File: config.mk
export PLATFORM = asap7
export DESIGN_NAME = fpu_mul_scheduler
export DESIGN_NICKNAME = d
export VERILOG_FILES = /design/src/rtl/fpu_pkg.sv /design/src/rtl/fpu_sync_fifo.sv /design/src/rtl/fpu_mul_scheduler.sv
export SDC_FILE = /design/constraint.sdc
export NUM_CORES = 1
export LEC_CHECK = 0
export BUFFER_PORTS_ARGS = -buffer_cell BUFx2_ASAP7_75t_R
export CORE_MARGIN = 0.75
export CORE_UTILIZATION = 24
export CORNER = TC
export CTS_CLUSTER_DIAMETER = 30
export DETAILED_ROUTE_END_ITERATION = 6
export PLACE_DENSITY_LB_ADDON = 0.15
export SYNTH_ARGS = -nofsm -noshare
export SYNTH_HDL_FRONTEND = slang
export SYNTH_SLANG_ARGS = --single-unit
File: constraint.sdc
# times in ps, capacitances in fF
create_clock -name clk -period 646 [get_ports clk]
set_input_delay 96.9 -clock clk [delete_from_list [all_inputs] [get_ports clk]]
set_output_delay 96.9 -clock clk [all_outputs]
set_load 0.5 [all_outputs]
File: src/rtl/fpu_pkg.sv
// fpu_pkg: shared FP ALU widths, flag bit positions and the response entry layout.
package fpu_pkg;
   localparam int FP_W     = 32;
   localparam int FLAG_W   = 3;
   localparam int ID_MAX_W = 3;
   localparam int FLAG_EXC = 0;
   localparam int FLAG_UNF = 1;
   localparam int FLAG_OVF = 2;

   typedef struct packed {
      logic [ID_MAX_W-1:0] id;
      logic [FP_W-1:0]     result;
      logic [FLAG_W-1:0]   flags;
   } resp_t;
endpackage

File: src/rtl/fpu_sync_fifo.sv
// fpu_sync_fifo: synchronous-reset FIFO with occupancy count; pop on empty is ignored.
module fpu_sync_fifo #(
   parameter int WIDTH = 8,
   parameter int DEPTH = 8
) (
   input  logic                         clk,
   input  logic                         rst,
   input  logic                         push,
   input  logic [WIDTH-1:0]             din,
   input  logic                         pop,
   output logic [WIDTH-1:0]             dout,
   output logic                         empty,
   output logic [$clog2(DEPTH+1)-1:0]   count
);
   localparam int CNT_W = $clog2(DEPTH + 1);
   localparam int PTR_W = (DEPTH > 1) ? $clog2(DEPTH) : 1;

   logic [WIDTH-1:0] mem [DEPTH];
   logic [PTR_W-1:0] wr, rd;
   logic             do_pop;

   function automatic logic [PTR_W-1:0] inc(input logic [PTR_W-1:0] p);
      return (p == PTR_W'(DEPTH - 1)) ? '0 : p + 1'b1;
   endfunction

   assign empty  = (count == '0);
   assign do_pop = pop & ~empty;
   assign dout   = mem[rd];

   always_ff @(posedge clk) begin
      if (push) mem[wr] <= din;
   end

   always_ff @(posedge clk) begin
      if (rst) begin
         wr    <= '0;
         rd    <= '0;
         count <= '0;
      end else begin
         if (push) wr <= inc(wr);
         if (do_pop) rd <= inc(rd);
         count <= count + CNT_W'(push) - CNT_W'(do_pop);
      end
   end

   // Upstream credit accounting guarantees a free slot for every push.
   assert property (@(posedge clk) disable iff (rst) !(push && count == CNT_W'(DEPTH)));
endmodule

File: src/rtl/fpu_mul_scheduler.sv
// fpu_mul_scheduler: round-robin sharing of one fixed-latency FP32 multiplier, tagged and credit-limited.
// Define FPMUL_SCHED_PRIO0_EN to give requester 0 strict priority over a round-robin among the rest.
module fpu_mul_scheduler
   import fpu_pkg::*;
#(
   parameter int NUM_REQ    = 4,
   parameter int MUL_LAT    = 3,
   parameter int RESP_DEPTH = 8
) (
   input  logic                       clk,
   input  logic                       rst,
   input  logic [NUM_REQ-1:0]         req_valid,
   output logic [NUM_REQ-1:0]         req_ready,
   input  logic [FP_W*NUM_REQ-1:0]    req_a,
   input  logic [FP_W*NUM_REQ-1:0]    req_b,
   output logic                       mul_valid,
   output logic [FP_W-1:0]            mul_a,
   output logic [FP_W-1:0]            mul_b,
   input  logic [FP_W-1:0]            mul_result,
   input  logic [FLAG_W-1:0]          mul_flags,
   output logic                       resp_valid,
   input  logic                       resp_ready,
   output logic [$clog2(NUM_REQ)-1:0] resp_id,
   output logic [FP_W-1:0]            resp_result,
   output logic [FLAG_W-1:0]          resp_flags
);
   localparam int ID_W  = $clog2(NUM_REQ);
   localparam int FC_W  = $clog2(RESP_DEPTH + 1);
   localparam int CNT_W = $clog2(RESP_DEPTH + MUL_LAT + 2) + 1;
`ifdef FPMUL_SCHED_PRIO0_EN
   localparam logic [ID_W-1:0] PTR_RST = ID_W'(1);
`else
   localparam logic [ID_W-1:0] PTR_RST = '0;
`endif

   logic [ID_W-1:0]  ptr, ptr_nxt, win, idx, issue_id;
   logic             found, grant;
   logic [CNT_W-1:0] cnt;
   logic [MUL_LAT-1:0] tag_v;
   logic [ID_W-1:0]  tag_id [MUL_LAT];
   logic [FC_W-1:0]  fifo_count;
   logic             fifo_empty;
   resp_t            push_entry, head;

   // Every accepted request owns a FIFO slot until it is popped.
   always_comb begin
      cnt = CNT_W'(mul_valid) + CNT_W'(fifo_count);
      for (int i = 0; i < MUL_LAT; i++) cnt = cnt + CNT_W'(tag_v[i]);
   end

   always_comb begin
      win   = '0;
      idx   = '0;
      found = 1'b0;
`ifdef FPMUL_SCHED_PRIO0_EN
      if (req_valid[0]) found = 1'b1;
      for (int k = 0; k < NUM_REQ - 1; k++) begin
         idx = ID_W'(1 + (int'(ptr) - 1 + k) % (NUM_REQ - 1));
         if (!found && req_valid[idx]) begin
            found = 1'b1;
            win   = idx;
         end
      end
      ptr_nxt = (win == '0) ? ptr : (win == ID_W'(NUM_REQ - 1)) ? ID_W'(1) : win + 1'b1;
`else
      for (int k = 0; k < NUM_REQ; k++) begin
         idx = ID_W'((int'(ptr) + k) % NUM_REQ);
         if (!found && req_valid[idx]) begin
            found = 1'b1;
            win   = idx;
         end
      end
      ptr_nxt = (win == ID_W'(NUM_REQ - 1)) ? '0 : win + 1'b1;
`endif
      grant     = found && !rst && (cnt < CNT_W'(RESP_DEPTH));
      req_ready = grant ? (NUM_REQ'(1) << win) : '0;
   end

   always_ff @(posedge clk) begin
      if (rst) begin
         ptr       <= PTR_RST;
         mul_valid <= 1'b0;
         mul_a     <= '0;
         mul_b     <= '0;
         issue_id  <= '0;
         tag_v     <= '0;
         for (int i = 0; i < MUL_LAT; i++) tag_id[i] <= '0;
      end else begin
         mul_valid <= grant;
         tag_v[0]  <= mul_valid;
         tag_id[0] <= issue_id;
         for (int i = 1; i < MUL_LAT; i++) begin
            tag_v[i]  <= tag_v[i-1];
            tag_id[i] <= tag_id[i-1];
         end
         if (grant) begin
            mul_a    <= req_a[int'(win)*FP_W +: FP_W];
            mul_b    <= req_b[int'(win)*FP_W +: FP_W];
            issue_id <= win;
            ptr      <= ptr_nxt;
         end
      end
   end

   assign push_entry = '{id: ID_MAX_W'(tag_id[MUL_LAT-1]), result: mul_result, flags: mul_flags};

   fpu_sync_fifo #(
      .WIDTH($bits(resp_t)),
      .DEPTH(RESP_DEPTH)
   ) u_resp_fifo (
      .clk   (clk),
      .rst   (rst),
      .push  (tag_v[MUL_LAT-1]),
      .din   (push_entry),
      .pop   (resp_ready),
      .dout  (head),
      .empty (fifo_empty),
      .count (fifo_count)
   );

   // Storage is not reset, so the outputs are forced to zero while empty.
   assign resp_valid  = ~fifo_empty;
   assign resp_id     = resp_valid ? ID_W'(head.id) : '0;
   assign resp_result = resp_valid ? head.result : '0;
   assign resp_flags  = resp_valid ? head.flags : '0;
endmodule

# Yosys cells after proc, flatten, opt, wreduce, memory -nomap -nowiden
# Memories as Yosys holds them, arrays and structs flattened. A register that Yosys moved wholly into a read port is not among the register bits.
# Cells that the tools add are included.
dict set report word_totals {
  regBits 82
  latchBits 0
  ramBits 302
  mem_bits_ro 0
  input_bits 298
  out_inout_bits 107
  word_cells 82
  n_memories 2
}
dict set report op_classes {
  add_sub_neg 12
  mul 0
  n_div 0
  magnitude_cmp 5
  n_eq_ne 3
  shifts 3
  mux 33
  bitwise 5
  n_reduce_logical 10
}
# memory words width read_ports rd_clocked_by_memory_dff wr line
set mem_list {}
lappend mem_list {u_resp_fifo.mem 8 37 1 1 1 fpu_sync_fifo.sv:18} ;# logic [WIDTH-1:0] mem [DEPTH];
lappend mem_list {tag_id 3 2 3 0 3 fpu_mul_scheduler.sv:40} ;# logic [ID_W-1:0] tag_id [MUL_LAT];
# cell n
set op_table {}
lappend op_table {{128-bit by 8-bit variable part select with 32-bit output} 2}
lappend op_table {{32-bit 2-to-1 mux} 1}
lappend op_table {{2-bit 2-to-1 mux} 9}
lappend op_table {{5-bit by 1-bit adder with 5-bit output} 3}
lappend op_table {{3-bit 2-to-1 mux} 5}
lappend op_table {{1-bit 2-to-1 mux} 13}
lappend op_table {{2-bit by 3-bit less-than comparator with 1-bit output, second input constant} 4}
lappend op_table {{1-bit binary-select mux with 2-bit select} 4}
lappend op_table {{3-bit by 1-bit adder with 3-bit output, second input constant} 2}
lappend op_table {{3-bit equality test, second input constant} 2}
lappend op_table {{1-bit by 4-bit adder with 5-bit output} 1}
lappend op_table {{1-bit logical AND} 5}
lappend op_table {{5-bit by 4-bit less-than comparator with 1-bit output, second input constant} 1}
lappend op_table {{2-bit by 1-bit adder with 2-bit output, second input constant} 2}
lappend op_table {{2-bit adder, second input constant} 2}
lappend op_table {{4-bit by 1-bit adder with 4-bit output} 1}
lappend op_table {{1-bit logical NOT} 4}
lappend op_table {{4-bit logical NOT} 1}
lappend op_table {{4-bit 2-to-1 mux} 1}
lappend op_table {{1-bit by 2-bit << shifter with 4-bit output, first input constant} 1}
lappend op_table {{4-bit by 1-bit subtractor with 4-bit output} 1}
lappend op_table {{1-bit OR} 3}
lappend op_table {{2-bit equality test, second input constant} 1}
lappend op_table {{1-bit bitwise AND} 1}
lappend op_table {{1-bit NOT} 1}

# Depth between registers and ports, before layout
dict set report logic_depth {
  word_depth 15
  mapped_depth 11
}

# Modules after synthesis
# From an unflattened synthesis, not the netlist that was laid out.
dict set report hier_totals {
  cells_unflattened 2367
  hier_area_um2 290.565
}
# module n_inst cells_each area_each_um2 seq_area_each_um2
set by_module_without_submodules {}
lappend by_module_without_submodules {fpu_sync_fifo 1 1655 210.725 92.437}
lappend by_module_without_submodules {fpu_mul_scheduler 1 712 79.840 22.745}

# Worst setup path before layout
# OpenSTA, ideal clock, no wires.
dict set report synth_timing {
  path_type {register -> output}
  startpoint {reg tag_v[2]}
  endpoint {out req_ready[1]}
  t_arrival_ps 336.2
  path_slack_ps 212.9
  stages_incl_launch_ff 10
  path_cell_list {DFFHQNx1 BUFx2 INVx1 FAx1 OA22x2 AO221x1 NAND2x2 NOR2x1 BUFx2 AND2x2}
}
dict set report synth_between {
  elab_chain_len 4
}
# item line
set synth_rtl {}
lappend synth_rtl {{start: declaration} fpu_mul_scheduler.sv:39} ;# logic [MUL_LAT-1:0] tag_v;
lappend synth_rtl {{start signal: indexed assignment} fpu_mul_scheduler.sv:93} ;# tag_v[i] <= tag_v[i-1];
lappend synth_rtl {{5-bit by 1-bit adder with 5-bit output} fpu_mul_scheduler.sv:48} ;# for (int i = 0; i < MUL_LAT; i++) cnt = cnt + CNT_W'(tag_v[i]);
lappend synth_rtl {{5-bit by 4-bit less-than comparator with 1-bit output} fpu_mul_scheduler.sv:75} ;# grant = found && !rst && (cnt < CNT_W'(RESP_DEPTH));
lappend synth_rtl {{1-bit logical AND} fpu_mul_scheduler.sv:75}
lappend synth_rtl {{4-bit 2-to-1 mux} fpu_mul_scheduler.sv:76} ;# req_ready = grant ? (NUM_REQ'(1) << win) : '0;
lappend synth_rtl {{end: declaration} fpu_mul_scheduler.sv:13} ;# output logic [NUM_REQ-1:0] req_ready,
# No other way between the ends.

==> flow_metrics.env <==
export IMPL_outcome="finished clean"
export IMPL_cts_tree="done"
export IMPL_pwr_share_clk=0.303
export IMPL_viasPerCell=6.96
export IMPL_globalplace_congestion=0.551
export IMPL_drt_pass1_iter_count=3
export IMPL_synth_nets=2587
export IMPL_yosys_area_share_simple=0.235
export IMPL_hold_violations=0
export IMPL_grt_max_degree=173
export IMPL_start_kind="flip-flop"
export IMPL_cts_resized_gates=0
export IMPL_irDropWorstVdd_mv=2.95
export IMPL_layout_min_cycle_time_ps=609
export IMPL_synth_fa_ha_area_frac=0.00146
export IMPL_postLayoutCellArea_um2=321
export IMPL_syn2layout_area_growth_pct=14.4
export IMPL_drc=0
export IMPL_dieArea_um2=1270
export IMPL_layout_nets=2870
export IMPL_path_delay_family="buffers and inverters"
export IMPL_slew_viol_final=0
export IMPL_critical_path_max_stage_delay_ps=81
export IMPL_path_clk_slew_ps=17
export IMPL_cp_cell_sequence="BUFx10, BUFx24, BUFx24, OA211x2, OR3x1, OA211x2, BUFx2"
export IMPL_cp_num_buf_inv=4
export IMPL_die_w_um=35.7
export IMPL_grt_overflow_total=0
export IMPL_cp_max_fo=89
export IMPL_cp_required_ps=549
export IMPL_htreeDepth=1
export IMPL_combPwrFrac=0.283
export IMPL_synth_seq_area_share=0.403
export IMPL_antenna_left=0
export IMPL_max_freq_mhz=1640
export IMPL_n_fill_cell=5217
export IMPL_netlist_instances=2287
export IMPL_grt_pass1_wl_mm=11.2
export IMPL_wl_mm=7.70
export IMPL_clock_latency_ps=100
export IMPL_synth_comb_area_leader="compound AO/OA/AOI/OAI gates"
export IMPL_wl_per_cell_um=2.65
export IMPL_setup_viol=0
export IMPL_cp_end_kind="primary output"
export IMPL_track_usage=0.0705
export IMPL_p_sw_frac=0.284
export IMPL_p_per_area_nw_per_um2=6260
export IMPL_switchingPower_uw=570
export IMPL_worst_slew_pin_slew_ps=242
export IMPL_cts_buffer_depth=3
export IMPL_die_height_um=35.7
export IMPL_fin_util=0.276
export IMPL_vias=20200
export IMPL_synth_xor_area_frac=0.00343
export IMPL_drt_initial_drc_count=416
export IMPL_syn_area_per_cell_um2=0.123
export IMPL_grt_pass1_vias=18700
export IMPL_synth_compound_area_share=0.272
export IMPL_ys_warn_count=2
export IMPL_coreArea_um2=1160
export IMPL_setup_ws_ps=37.0
export IMPL_rows=126
export IMPL_fin_crit_sh=0.943
export IMPL_slowest_stage="DFFHQNx3"
export IMPL_pwr_share_seq=0.414
export IMPL_clkSinkCount=387
export IMPL_max_slew_margin_rel=0.243
export IMPL_initial_core_util=0.241
export IMPL_port_buffer_count=404
export IMPL_synth_distinct_cells=32
export IMPL_synth_area_um2=280
export IMPL_drive_gt1_frac=0.374
export IMPL_diodes=0
export IMPL_crit_arrival_ps=512
export IMPL_skew_ps=10.5
export IMPL_worstSetupPathType="reg -> out"
export IMPL_cts_hold_buf=0
export IMPL_maxCapViolations=0
export IMPL_hp_class="in -> reg"
export IMPL_postPlaceCellArea_um2=309
export IMPL_rsz0062_at_grt="false"
export IMPL_dpl_hpwl_mm=4.98
export IMPL_internal_power_uw=1440
export IMPL_cts_made_buffers=26
export IMPL_power_leakage_uw=0.304
export IMPL_place_ws_ps=111
export IMPL_tns_ps=0
export IMPL_ys_seq_elements=387
export IMPL_cts_root_buf="BUFx8"
export IMPL_io_pins=405
[cell families (layout without fill, tap and decap cells)]
| kind of cell | after synthesis | count (layout) |
|---|---|---|
| flip-flops | 387 | 387 |
| XOR/XNOR | 6 | 6 |
| buffers and inverters | 418 | 720 |
| AO/OA/AOI/OAI | 725 | 725 |
| adder cells (fa/ha/maj) | 2 | 2 |
| AND/OR/NAND/NOR | 749 | 750 |
[worst reg2reg max path, stage by stage, from the launching register on]
cell and delay, ps:
DFFHQNx1 75, INVx1 36, FAx1 54, OA22x2 30, AO221x1 46, NAND2x2 22, BUFx3 25, NOR2x1 13
BUFx3 69, OA21x2 56, OA31x2 28
[placed cells by master (no fill, tap or decap), types with 4 or more instances in the layout]
master    instances
BUFx3            15
BUFx2           413
XNOR2x2           6
INVx1           236
DFFHQNx1        385
NOR2x1          313
BUFx16f          24
AO32x1           34
AO221x1          21
OA31x2           34
NAND2x1         133
BUFx6f           11
AND2x2          222
OR3x1            54
BUFx4f            4
OA211x2         160
BUFx10            6
OA21x2           51
AOI21x1           4
AND3x1           17
AO21x1          414
[power by group through the flow]
stage                     sequential [uW]  clock (uW)  combinational (uW)
after CTS                             831         625                 574
final                                 830         609                 568
after global routing                  831         647                 605
after detailed placement              854           0                 572
after floorplan                       842           0                 436
after global placement                854           0                 571
[path summary, 6_finish.rpt]
check | start | end | slack (ps) | depth (start not counted)
worst max register to register | tag_v[2]$_SDFF_PP0_ | mul_a[5]$_SDFFE_PP0P_ | 176 | 10
worst max-delay path | flip-flop | resp_result[4] | 37 | 7
worst min-delay path | mul_result[26] | u_resp_fifo.mem[4][29]$_DFFE_PP_ | 29 | 2
worst min register to register | tag_id[0][1]$_SDFF_PP0_ | tag_id[0][3]$_SDFF_PP0_ | 45 | 1
[cells in the mapped netlist]
master      n  area share
AO21x1    414        0.13
DFFHQNx1  387        0.40
NOR2x1    313       0.098
INVx1     236       0.037
AND2x2    222       0.069
BUFx2     162       0.042
OA211x2   160       0.067
NAND2x1   132       0.041
OR3x1      54       0.017
OA21x2     51       0.019
AO32x1     34       0.014
OA31x2     34       0.027
AO221x1    21       0.011
AND3x1     17      0.0053
BUFx3      16      0.0050
XNOR2x2     6      0.0034
AOI21x1     4      0.0017
OR2x2       3     0.00094
OR4x1       3      0.0011
BUFx6f      2      0.0010
FAx1        2      0.0015
INVx3       2     0.00052
NOR3x1      2      0.0011
OA22x2      2      0.0010
AND2x4      1     0.00052
AND3x4      1     0.00073
AO211x2     1     0.00083
AO21x2      1     0.00036
AOI211x1    1     0.00062
AOI221x1    1     0.00073
NAND2x2     1     0.00052
OAI22x1     1     0.00052
[final cells by class]
cell class              count  area [um^2]  area share
well taps                 316         9.21      0.0287
clock inverters             3        0.306    0.000955
flip-flops and latches    387          113       0.352
clock buffers              45         10.6      0.0331
multi-input cells        1483          144       0.448
repair buffers            434         33.7       0.105
inverters                 238         10.5      0.0326
[flip-flops by register name (all words and copies together), names as in the netlist, named ones only]
name and cells:
issue_id 2, tag_id 6, ptr 2, u_resp_fifo.mem 296, mul_a 32, tag_v 3, u_resp_fifo.count 4, u_resp_fifo.rd 3
mul_b 32, u_resp_fifo.wr 3, mul_valid 1
[metrics by stage]
stage	hold slack, ps	power [uW]	std cells
finish	29.3	2010	2906
global route	21.3	2080	2906
CTS	20.2	2030	2902
detailed placement	49.2	1430	2853
global placement	49.5	1420	2853
floorplan	48.9	1280	2287
[metal layers]
layer | GRT usage | wire, um
M3 | 0.133 | 3390
M7 | 0 | 0
M5 | 0.0108 | 166
M4 | 0.0342 | 857
M6 | 0 | 0
M2 | 0.166 | 3280
[repair_timing]
action,4_1_cts,5_1_grt
pin swaps,1,1
setup buffers,0,2
setup endpoints to repair,1,1
cloned,1,0
(Power assumes the default switching activity.)
